--- config.mk ---
export PLATFORM = ihp-sg13g2
export DESIGN_NAME = instr_sequencer
export DESIGN_NICKNAME = d
export VERILOG_FILES = /design/src/rtl/seq_pkg.sv /design/src/rtl/pc_next.sv /design/src/rtl/instr_sequencer.sv
export SDC_FILE = /design/constraint.sdc
export NUM_CORES = 1
export LEC_CHECK = 0
export ABC_CLOCK_PERIOD_IN_PS = 4600
export BUFFER_PORTS_ARGS = -buffer_cell sg13g2_buf_2
export CELL_PAD_IN_SITES_DETAIL_PLACEMENT = 2
export CELL_PAD_IN_SITES_GLOBAL_PLACEMENT = 2
export CORE_UTILIZATION = 30
export CTS_CLUSTER_SIZE = 6
export DETAILED_ROUTE_END_ITERATION = 6
export HOLD_SLACK_MARGIN = 0.06
export PLACE_DENSITY = 0.84
export SYNTH_ARGS = -nofsm -noshare
export SYNTH_HDL_FRONTEND = slang
export SYNTH_SLANG_ARGS = --single-unit
--- constraint.sdc ---
create_clock -name clk -period 4.6 [get_ports clk]
set_input_delay 0.92 -clock clk [delete_from_list [all_inputs] [get_ports clk]]
set_output_delay 0.92 -clock clk [all_outputs]
set_load 0.005 [all_outputs]
--- src/rtl/seq_pkg.sv ---
// Shared definitions for the instruction sequencer: state encoding and reset PC.
package seq_pkg;

   // FSM encoding is visible on the debug state port, so the values are fixed.
   typedef enum logic [2:0] {
      StFetch  = 3'd0,
      StDecode = 3'd1,
      StExec   = 3'd2,
      StMem    = 3'd3,
      StWb     = 3'd4
   } seq_state_e;

   localparam logic [31:0] ResetPcDefault = 32'h0000_0000;

endpackage

--- src/rtl/pc_next.sv ---
// Next-PC adder: branch target (instr_pc + imm*4) or sequential (instr_pc + 4).
module pc_next (
   input  logic [31:0] instr_pc,
   input  logic [31:0] imm,
   input  logic        take,
   output logic [31:0] target
);

   // imm is a word offset; the shift drops the top two bits, and the add wraps mod 2^32.
   always_comb begin
      target = instr_pc + (take ? (imm << 2) : 32'd4);
   end

endmodule

--- src/rtl/instr_sequencer.sv ---
// Multi-cycle instruction sequencer: FETCH -> DECODE -> EXEC -> (MEM) -> (WB).
module instr_sequencer
   import seq_pkg::*;
#(
   parameter logic [31:0] RESET_PC = ResetPcDefault
) (
   input  logic        clk,
   input  logic        reset,
   output logic        imem_req,
   output logic [31:0] imem_addr,
   input  logic        imem_ready,
   input  logic [31:0] imem_rdata,
   output logic [31:0] ir,
   input  logic        ub,
   input  logic        cb,
   input  logic        memr,
   input  logic        memw,
   input  logic        regw,
   input  logic [31:0] imm,
   input  logic        zero,
   output logic        dmem_req,
   output logic        dmem_we,
   input  logic        dmem_ready,
   output logic        rf_we,
   output logic [31:0] link_data,
   output logic [31:0] pc,
   output logic [31:0] instr_pc,
   output logic [2:0]  state,
   output logic        retire
);

   seq_state_e  state_q, state_d;
   logic [31:0] pc_q, instr_pc_q, ir_q;
   logic [31:0] target;
   logic        take;

   // Only an unconditional branch or a taken CBZ leaves the sequential path.
   always_comb begin
      take = ub | (cb & zero);
   end

   pc_next u_pc_next (
      .instr_pc (instr_pc_q),
      .imm      (imm),
      .take     (take),
      .target   (target)
   );

   // Next-state decode; EXEC priority is ub > cb > memory > default.
   always_comb begin
      state_d = StFetch;
      case (state_q)
         StFetch:  state_d = imem_ready ? StDecode : StFetch;
         StDecode: state_d = StExec;
         StExec: begin
            if (ub) begin
               state_d = regw ? StWb : StFetch;
            end else if (cb) begin
               state_d = StFetch;
            end else if (memr || memw) begin
               state_d = StMem;
            end else begin
               state_d = regw ? StWb : StFetch;
            end
         end
         StMem: begin
            if (dmem_ready) begin
               state_d = memr ? StWb : StFetch;
            end else begin
               state_d = StMem;
            end
         end
         StWb:     state_d = StFetch;
         default:  state_d = StFetch;
      endcase
   end

   // State, PC and instruction registers; reset overrides every other event.
   always_ff @(posedge clk) begin
      if (reset) begin
         state_q    <= StFetch;
         pc_q       <= RESET_PC;
         instr_pc_q <= 32'd0;
         ir_q       <= 32'd0;
      end else begin
         state_q <= state_d;
         if (state_q == StFetch && imem_ready) begin
            ir_q       <= imem_rdata;
            instr_pc_q <= pc_q;
         end
         if (state_q == StExec) begin
            pc_q <= target;
         end
      end
   end

   // Strobes decode from the state register; gating with reset abandons the instruction.
   always_comb begin
      imem_req  = (state_q == StFetch) && !reset;
      dmem_req  = (state_q == StMem) && !reset;
      dmem_we   = (state_q == StMem) && memw && !reset;
      rf_we     = (state_q == StWb) && !reset;
      retire    = ((state_q == StExec) || (state_q == StMem) || (state_q == StWb)) &&
                  (state_d == StFetch) && !reset;
      imem_addr = pc_q;
      pc        = pc_q;
      instr_pc  = instr_pc_q;
      ir        = ir_q;
      state     = state_q;
      link_data = instr_pc_q + 32'd4;
   end

endmodule

==> results.py, run 1 <==
metrics = {
    "run_status": {
        "status": "complete, but fails checks",
        "failed_checks": "fanout limit",
    },
    "clocking": {
        "path_clk_slew_ps": 30,
        "cts_tree": "done",
        "clockRootBuffer": "buf_8",
        "htreeDepth": 4,
        "cts_resized": 0,
        "cts.hold.buffers_added": 0,
        "cts_buffers": 17,
        "clock_latency_ps": 300,
        "cts_setup_buffers": 0,
        "cts.sinks": 99,
        "cts_buffer_depth": 2,
    },
    "synth": {
        "ys_ff_latch": 99,
        "synth-xor-area-share_pct": 8.20,
        "synth_mux_area_share_pct": 0.131,
        "yosysUniqueCellTypes": 37,
        "yosys.area_share.simple_pct": 28.0,
        "synth_area_sq_um": 13800,
        "yosysWarnings": 1,
        "synth_compound_area_share_pct": 17.5,
        "ys_seq_area_share_pct": 35.1,
        "synth_comb_area_leader": "simple AND/OR/NAND/NOR gates",
        "syn_inst": 1074,
        "syn_avg_cell_area_sq_um": 12.9,
    },
    "floorplan": {
        "die_y_um": 250,
        "core_area_sq_um": 45300,
        "rows": 56,
        "tapcell.inserted": 0,
        "io_pins": 242,
        "start_util_pct": 30.5,
        "die-area_sq_um": 62300,
        "die_w_um": 250,
    },
    "grt": {
        "grt_first_pass_wirelength_mm": 62.6,
        "gr-usage-all-layers_pct": 8.62,
        "antenna_found_initial": 0,
        "overflow": 0,
        "grt_pass1_vias": 8533,
        "grt_max_degree": 17,
    },
    "final_layout": {
        "mostFrequentLayoutCells": "buf_2 (241), nand2_1 (213), a21oi_1 (133)",
        "layout_commonest_cell": "buf_2",
        "layout-drive-gt1-share_pct": 19.2,
        "fin_util_pct": 37.2,
        "n_fill_cell": 3268,
        "areaGrowthSynthToFinish_pct": 22.2,
        "insertedDiodeCount": 0,
        "layout.nets": 1457,
    },
    "timing": {
        "hold_violations": 0,
        "slew-limit-headroom_pct": 72.0,
        "setup_viol": 0,
        "period_needed_ps": 3920,
        "finClkSkew_ps": 4.24,
        "final.setup.worst_slack_ps": 676,
        "fin_setup_tns_ps": 0,
        "rsz0062_at_grt": "false",
        "final-max-slew-violation-count": 0,
        "whs_ps": 298,
        "max_freq_ghz": 0.255,
        "fin_crit_sh_pct": 85.3,
        "tightest_slew_ps": 703,
        "drv_fanout": 1,
    },
    "power_and_ir_drop": {
        "p_sw_share_pct": 21.4,
        "comb_power_share_pct": 13.2,
        "p_sw_w": 0.000510,
        "p_per_area_nw_per_um2": 142,
        "internal_power_w": 0.00188,
        "peakVddDrop_uv": 3960,
        "clockPowerShare_pct": 34.4,
        "leakagePower_nw": 1810,
        "seq_power_share_pct": 52.4,
        "power_w": 0.00239,
    },
    "setup_path": {
        "crit_slowest_cell": "dfrbpq_1",
        "critPathMaxStageDelay_ps": 270,
        "startpoint_type": "flip-flop",
        "cp_data_required_time_ps": 3680,
        "cp-end-kind": "output pin",
        "cp_max_fo": 7,
        "crit_top_cell": "nor2_2",
        "arrival_ps": 3000,
        "path_class": "flip-flop to output pin",
        "cp_cell_sequence": "and4_2, nand3_1, nor2_2, and3_1, and4_2, nand4_1, buf_1, nor2_2, nand2_2, nor2_2, and2_2, and3_1, nand4_1, xnor2_1, buf_2",
    },
    "drt": {
        "final_antenna_net_count": 0,
        "viasPerCell": 5.59,
        "dr_total_vias": 7788,
        "dr.pass1.iters": 4,
        "drc": 0,
        "post_drt_wl_per_cell_um": 29.4,
        "drt-total-wl_mm": 41.0,
        "drt_iter0_drc": 357,
    },
    "placed_design": {
        "gp_congestion": 0.570,
        "io_buffers": 239,
        "place_hpwl_mm": 33.8,
        "pre_cts_slack_ps": 764,
    },
    "flow_run": {
        "maxCapViolations": 0,
    },
    "hold_path": {
        "min_path_type": "flip-flop to flip-flop",
    },
}
registers in the layout (all words and copies together), names as in the netlist:
register	cells
imem_addr	32
instr_pc	32
ir	32
state	3
power groups by stage:
| stage | clock (W) | combinational (W) | sequential [W] |
|---|---|---|---|
| 2_1_floorplan | 0 | 0.000188 | 0.00125 |
| 3_3_place_gp | 0 | 0.000304 | 0.00126 |
| 3_5_place_dp | 0 | 0.000316 | 0.00126 |
| 4_1_cts | 0.000844 | 0.000318 | 0.00125 |
| 5_1_grt | 0.000877 | 0.000353 | 0.00126 |
| 6_report | 0.000822 | 0.000315 | 0.00125 |
cell families after synthesis:
| group | count (synthesis) |
|---|---|
| mux | 1 |
| buf+inv | 176 |
| flops | 99 |
| xor+xnor | 78 |
| simple gates | 469 |
| compound gates | 250 |
| other cells | 1 |
path summary, 6_finish.rpt:
path,startpoint,end,slack (ps),depth (start not counted)
max reg2reg,instr_pc[2],imem_addr[26],1880,14
min reg2reg,ir[26],ir[26],300,2
max,instr_pc[3],link_data[31],680,15
min,ir[26],ir[26],300,2
cell usage after synthesis (all sizes together):
cell	instances	share of area, %
mux2	1	0.13
or2	10	0.66
nand4	9	0.71
nor2b	14	0.92
inv	33	1.3
nor4	9	0.79
or3	4	0.37
a221oi	8	0.84
nand3	42	2.8
a21o	12	1.1
tiehi	1	0.053
o21ai	67	4.4
nor2	88	4.7
and2	24	1.6
nand3b	7	0.64
and4	3	0.34
a21oi	134	8.8
a22oi	29	2.3
and3	10	0.92
buf	143	9.7
nor3	27	1.8
dfrbpq	99	35
xor2	23	2.4
nand2	214	11
xnor2	55	5.8
or4	1	0.11
nand2b	7	0.46
layout make-up:
class / count / area (sq um) / area share, %
Clock buffer: 17 / 749 / 4.44
Clock inverter: 13 / 70.8 / 0.419
Inverter: 33 / 180 / 1.06
Multi-Input combinational cell: 798 / 7430 / 44.1
Sequential cell: 99 / 4850 / 28.8
Tie cell: 99 / 719 / 4.26
Timing Repair Buffer: 335 / 2870 / 17.0
worst max-delay path: cells and delay by family (launching register included):
family	cells	cell delay, ps
AND/OR/NAND/NOR	12	2050
XOR/XNOR	1	120
flip-flops	1	270
buffers and inverters	2	250
layer usage:
layer	GRT usage (%)	wire, um
Metal5	0	0
Metal3	13.7	18200
Metal2	21.6	22500
Metal4	0.0140	301
metrics by stage:
| step | instances | cell area, sq um |
|---|---|---|
| 2_1_floorplan | 1172 | 14500 |
| 6_report | 1394 | 16900 |
| 3_3_place_gp | 1364 | 16000 |
| 3_5_place_dp | 1364 | 16000 |
| 4_1_cts | 1394 | 16900 |
| 5_1_grt | 1394 | 16900 |
Power figures use the tool's default switching activity.
==> inputs of run 2 (changes only) <==
--- a/config.mk
+++ b/config.mk
@@ -14,6 +14,7 @@
 export DETAILED_ROUTE_END_ITERATION = 6
 export HOLD_SLACK_MARGIN = 0.06
 export PLACE_DENSITY = 0.84
+export SLEW_MARGIN = 20
 export SYNTH_ARGS = -nofsm -noshare
 export SYNTH_HDL_FRONTEND = slang
 export SYNTH_SLANG_ARGS = --single-unit
==> constraint.sdc (replaced) <==
create_clock -name clk -period 4.6 [get_ports clk]
set_input_delay 0.46 -clock clk [delete_from_list [all_inputs] [get_ports clk]]
set_output_delay 0.46 -clock clk [all_outputs]
set_load 0.005 [all_outputs]
==> run 2 against run 1 <==
The flow still finishes with violations (fanout limit). Sequential share of layout area hardly changed. Combinational power hardly changed. Critical endpoint unchanged. Worst hold slack hardly changed. Clock power is 1% higher. Cell count hardly changed. Clock skew is 1.5 ps higher. Die area stayed put.
==> results.py, run 2 (synthesis results as in run 1) <==
metrics = {
    "timing": {
        "period_needed_ps": 3550,
        "tightest_slew_ps": 537,
        "fin_crit_sh_pct": 77.1,
        "drv_fanout": 1,
        "final.setup.worst_slack_ps": 1050,
        "finClkSkew_ps": 5.78,
        "final-max-slew-violation-count": 0,
        "whs_ps": 298,
        "fin_setup_tns_ps": 0,
        "max_freq_ghz": 0.282,
        "rsz0062_at_grt": "false",
        "setup_viol": 0,
        "slew-limit-headroom_pct": 78.6,
        "hold_violations": 0,
    },
    "grt": {
        "gr-usage-all-layers_pct": 8.70,
        "antenna_found_initial": 0,
        "grt_max_degree": 17,
        "overflow": 0,
        "grt_first_pass_wirelength_mm": 63.2,
        "grt_pass1_vias": 8711,
    },
    "drt": {
        "final_antenna_net_count": 0,
        "dr_wl_metal4_um": 403,
        "viasPerCell": 5.62,
        "drc": 0,
        "dr.pass1.iters": 4,
        "drt_iter0_drc": 417,
        "dr_total_vias": 7828,
        "metal2Wirelength_mm": 22.5,
        "drt-total-wl_mm": 41.3,
        "metal3_length_mm": 18.4,
        "post_drt_wl_per_cell_um": 29.6,
    },
    "hold_path": {
        "min_path_type": "flip-flop to flip-flop",
        "hold_end": "ir[31]",
        "worstHoldPathCells": 2,
        "hp-start": "ir[31]",
    },
    "power_and_ir_drop": {
        "p_per_area_nw_per_um2": 142,
        "peakVddDrop_uv": 10600,
        "leakagePower_nw": 1810,
    },
    "clocking": {
        "cts_tree": "done",
        "path_clk_slew_ps": 30,
        "cts_setup_buffers": 0,
        "cts_buffer_depth": 2,
        "clockRootBuffer": "buf_8",
        "cts_buffers": 17,
        "cts.hold.buffers_added": 0,
        "cts.sinks": 99,
        "clock_latency_ps": 300,
        "cts_resized": 0,
        "htreeDepth": 4,
    },
    "setup_path": {
        "cp_max_fo": 7,
        "startpoint_type": "flip-flop",
        "cp_cell_sequence": "and4_2, nand3_1, nor2_2, and3_1, and4_2, nand4_1, nor2_2, nand2_2, nor2_2, and2_2, and3_1, nand4_1, xnor2_1, buf_2",
        "path_class": "flip-flop to output pin",
        "crit_top_cell": "nor2_2",
        "cp-end-kind": "output pin",
        "arrival_ps": 3090,
        "reg2reg_depth": 14,
        "crit_start": "instr_pc[3]",
        "rr_endpoint": "imem_addr[26]",
        "critPathMaxStageDelay_ps": 340,
        "cp_data_required_time_ps": 4140,
        "crit_slowest_cell": "nand4_1",
        "rrSetupSlack_ps": 1820,
        "r2r_start": "instr_pc[4]",
    },
    "floorplan": {
        "start_util_pct": 30.5,
        "rows": 56,
        "die_y_um": 250,
        "die-area_sq_um": 62300,
        "io_pins": 242,
        "core_area_sq_um": 45300,
        "tapcell.inserted": 0,
        "die_w_um": 250,
    },
    "run_status": {
        "status": "complete, but fails checks",
        "failed_checks": "fanout limit",
    },
    "final_layout": {
        "layout.nets": 1456,
        "areaGrowthSynthToFinish_pct": 22.1,
        "layout-drive-gt1-share_pct": 19.2,
        "layout_commonest_cell": "buf_2",
        "insertedDiodeCount": 0,
        "mostFrequentLayoutCells": "buf_2 (241), nand2_1 (213), a21oi_1 (133)",
        "n_fill_cell": 3256,
    },
    "placed_design": {
        "gp_congestion": 0.568,
        "place_hpwl_mm": 33.7,
        "pre_cts_slack_ps": 1130,
        "io_buffers": 239,
    },
    "flow_run": {
        "maxCapViolations": 0,
    },
}
-- run 2: cell types whose count changed in the layout (fill, tap and decap cells not counted), sizes merged --
cell / previous run / this run
buf: 352 / 351
-- run 2: cell type report --
class	instances	area (sq um)	area share, %
Timing Repair Buffer	334	2860	17.0
Inverter	33	180	1.07
Clock inverter	13	70.8	0.420
Multi-Input combinational cell	798	7430	44.1
Clock buffer	17	749	4.44
Tie cell	99	719	4.26
Sequential cell	99	4850	28.8
-- run 2: worst max path at each step --
stage and endpoint:
6_report link_data[31], 5_1_grt link_data[31], 4_1_cts link_data[31], 3_5_place_dp imem_addr[31]
3_3_place_gp imem_addr[27], 2_1_floorplan link_data[31]
-- run 2: metal layers --
metal   track usage (%)  part of all wire, %
Metal3             13.9                   45
Metal4           0.0838                 0.98
Metal2             21.5                   54
Metal5                0                    0
-- run 2: stage by stage --
stage	cell area (sq um)	util (%)	total power [W]	instances
final	16900	37.2	0.00240	1393
after global routing	16900	37.2	0.00250	1393
after CTS	16900	37.2	0.00242	1393
after detailed placement	16000	35.4	0.00158	1363
after global placement	16000	35.4	0.00157	1363
after floorplan	14500	-	0.00144	1172
-- run 2: critical path: cells and delay by family (launching register included) --
kind / cells / cell delay, ps
AND/OR/NAND/NOR: 12 / 2280
buffers and inverters: 1 / 90
flip-flops: 1 / 270
XOR/XNOR: 1 / 130
-- run 2: power breakdown --
group / switching [W] / total (W) / internal, W
clock: 0.000299 / 0.000830 / 0.000529
sequential: 0.0000271 / 0.00125 / 0.00122
combinational: 0.000192 / 0.000315 / 0.000122
total: 0.000518 / 0.00240 / 0.00188
==> inputs of run 3 (changes only) <==
--- a/config.mk
+++ b/config.mk
@@ -5,7 +5,7 @@
 export SDC_FILE = /design/constraint.sdc
 export NUM_CORES = 1
 export LEC_CHECK = 0
-export ABC_CLOCK_PERIOD_IN_PS = 4600
+export ABC_CLOCK_PERIOD_IN_PS = 3300
 export BUFFER_PORTS_ARGS = -buffer_cell sg13g2_buf_2
 export CELL_PAD_IN_SITES_DETAIL_PLACEMENT = 2
 export CELL_PAD_IN_SITES_GLOBAL_PLACEMENT = 2
==> constraint.sdc (replaced) <==
create_clock -name clk -period 3.3 [get_ports clk]
set_input_delay 0.33 -clock clk [delete_from_list [all_inputs] [get_ports clk]]
set_output_delay 0.33 -clock clk [all_outputs]
set_load 0.005 [all_outputs]
==> run 3 against run 2 <==
The flow still finishes with violations (fanout limit). Via count up 0.40%. Register-to-register slack worse by 1200 ps. Cell count up 1.0%. Sequential power up 39%. Routed wire length up 1.6%. Largest cell class unchanged. Largest power group unchanged.
==> results.py, run 3 (synthesis results as in run 1) <==
metrics = {
    "clocking": {
        "clock_latency_ps": 300,
        "htreeDepth": 4,
        "cts_tree": "done",
        "cts_buffer_depth": 2,
        "clockRootBuffer": "buf_8",
        "path_clk_slew_ps": 30,
        "cts.sinks": 99,
        "cts_buffers": 17,
    },
    "final_layout": {
        "multi_input_area_sq_um": 7430,
        "fin_util_pct": 37.5,
        "n_fill_cell": 3307,
        "final_cells": 1407,
        "mostFrequentLayoutCells": "buf_2 (244), nand2_1 (213), a21oi_1 (133)",
        "insertedDiodeCount": 0,
        "layout_commonest_cell": "buf_2",
        "layout.nets": 1470,
        "layout.area.seq_sq_um": 4850,
        "layout-drive-gt1-share_pct": 19.5,
        "areaGrowthSynthToFinish_pct": 23.1,
    },
    "setup_path": {
        "cp_max_fo": 6,
        "startpoint_type": "flip-flop",
        "r2r_start": "instr_pc[12]",
        "cp_cell_sequence": "and4_2, nand3_1, buf_4, nor2_2, and3_2, and4_2, nand4_1, buf_4, nor2_2, nand2_2, nor2_2, and2_2, and3_1, nand4_1, xnor2_1, buf_2",
        "crit_top_cell": "nor2_2",
        "rrSetupSlack_ps": 670,
        "rr_endpoint": "imem_addr[26]",
        "critPathMaxStageDelay_ps": 240,
        "cp_top_family": "simple AND/OR/NAND/NOR gates",
        "cp-end-kind": "output pin",
        "arrival_ps": 2750,
        "path_class": "flip-flop to output pin",
        "reg2reg_depth": 14,
        "cp_data_required_time_ps": 2970,
        "critPathBufInv": 3,
        "crit_slowest_cell": "dfrbpq_1",
    },
    "drt": {
        "drt_iter0_drc": 344,
        "dr.pass1.iters": 4,
        "drc": 0,
        "final_antenna_net_count": 0,
        "dr_total_vias": 7859,
        "viasPerCell": 5.59,
        "post_drt_wl_per_cell_um": 29.8,
        "drt-total-wl_mm": 41.9,
    },
    "power_and_ir_drop": {
        "comb_power_share_pct": 13.3,
        "leakagePower_nw": 1800,
        "p_sw_share_pct": 21.8,
        "clockPowerShare_pct": 34.6,
        "power_w": 0.00335,
        "peakVddDrop_uv": 3500,
        "p_sw_w": 0.000729,
        "p_per_area_nw_per_um2": 197,
        "seq_power_share_pct": 52.1,
        "internal_power_w": 0.00262,
    },
    "timing": {
        "finClkSkew_ps": 4.86,
        "whs_ps": 202,
        "setup_viol": 0,
        "slew-limit-headroom_pct": 70.2,
        "period_needed_ps": 3080,
        "fin_setup_tns_ps": 0,
        "max_freq_ghz": 0.325,
        "fin_crit_sh_pct": 93.4,
        "hold_violations": 0,
        "tightest_slew_ps": 748,
        "final-max-slew-violation-count": 0,
        "drv_fanout": 1,
    },
    "floorplan": {
        "die-area_sq_um": 62300,
        "io_pins": 242,
        "rows": 56,
        "die_w_um": 250,
        "tapcell.inserted": 0,
        "core_area_sq_um": 45300,
        "start_util_pct": 30.5,
        "die_y_um": 250,
    },
    "run_status": {
        "failed_checks": "fanout limit",
        "status": "complete, but fails checks",
    },
    "hold_path": {
        "min_path_type": "input pin to flip-flop",
        "hp-start": "imem_rdata[25]",
        "hold_end": "ir[25]",
        "worstHoldPathCells": 3,
    },
    "placed_design": {
        "io_buffers": 239,
        "gp_congestion": 0.567,
        "place_hpwl_mm": 34.6,
        "placedCellCount": 1374,
    },
    "grt": {
        "grt_pass1_vias": 8649,
        "antenna_found_initial": 0,
        "grt_first_pass_wirelength_mm": 63.3,
        "overflow": 0,
        "gr-usage-all-layers_pct": 8.78,
        "grt_max_degree": 17,
    },
    "flow_run": {
        "maxCapViolations": 0,
    },
}
-- run 3: cell count changes in the layout (fill, tap and decap cells not counted), sizes merged --
cell / before / now
buf: 351 / 365
-- run 3: repair_timing --
item                                    4_1_cts  5_1_grt
gates resized for setup                       0        2
endpoints found under the setup margin        2        3
setup buffers                                 1        2
hold buffers                                  0        0
-- run 3: routing by layer --
metal | vias up | wire length [um] | GRT usage, % | share of wire (%)
Metal1 | 4150 | - | - | -
Metal2 | 3633 | 23400 | 22.0 | 56
Metal3 | 76 | 18200 | 13.8 | 43
Metal4 | 0 | 346 | 0.0768 | 0.83
Metal5 | - | 0 | 0 | 0
-- run 3: how the worst max path moves through the flow --
stage	startpoint	to	slack, ps	depth (start not counted)
2_1_floorplan	instr_pc[5]	link_data[31]	740	16
3_3_place_gp	instr_pc[3]	link_data[31]	320	14
3_5_place_dp	instr_pc[3]	link_data[31]	260	14
4_1_cts	instr_pc[3]	link_data[31]	20	15
5_1_grt	instr_pc[4]	link_data[31]	-30	16
6_report	instr_pc[4]	link_data[31]	220	16
-- run 3: worst reg2reg max path, stage delays in order (launching register included) --
cell and delay [ps]:
dfrbpq_1 210, buf_1 160, a22oi_1 150, or3_1 130, nand3_1 90, a21oi_1 130, o21ai_1 120, a221oi_1 470
a21oi_1 120, or3_1 210, o21ai_1 70, nand3b_1 150, a221oi_1 230, mux2_1 210, o21ai_1 40
-- run 3: power groups by stage --
stage / combinational [W] / sequential [W] / clock, W
finish: 0.000445 / 0.00174 / 0.00116
detailed placement: 0.000447 / 0.00176 / 0
floorplan: 0.000261 / 0.00175 / 0
CTS: 0.000450 / 0.00175 / 0.00120
global route: 0.000500 / 0.00175 / 0.00125
global placement: 0.000431 / 0.00176 / 0
-- run 3: final cells by class --
cell class | count | area share (%)
Sequential cell | 99 | 28.5
Clock buffer | 17 | 4.41
Tie cell | 99 | 4.23
Multi-Input combinational cell | 798 | 43.7
Clock inverter | 13 | 0.416
Timing Repair Buffer | 348 | 17.6
Inverter | 33 | 1.06
-- run 3: through the flow --
step / setup slack [ps] / instance area (sq um)
floorplan: 736 / 14500
CTS: 23.3 / 17000
detailed placement: 261 / 16100
finish: 219 / 17000
global route: -33.1 / 17000
global placement: 320 / 16100
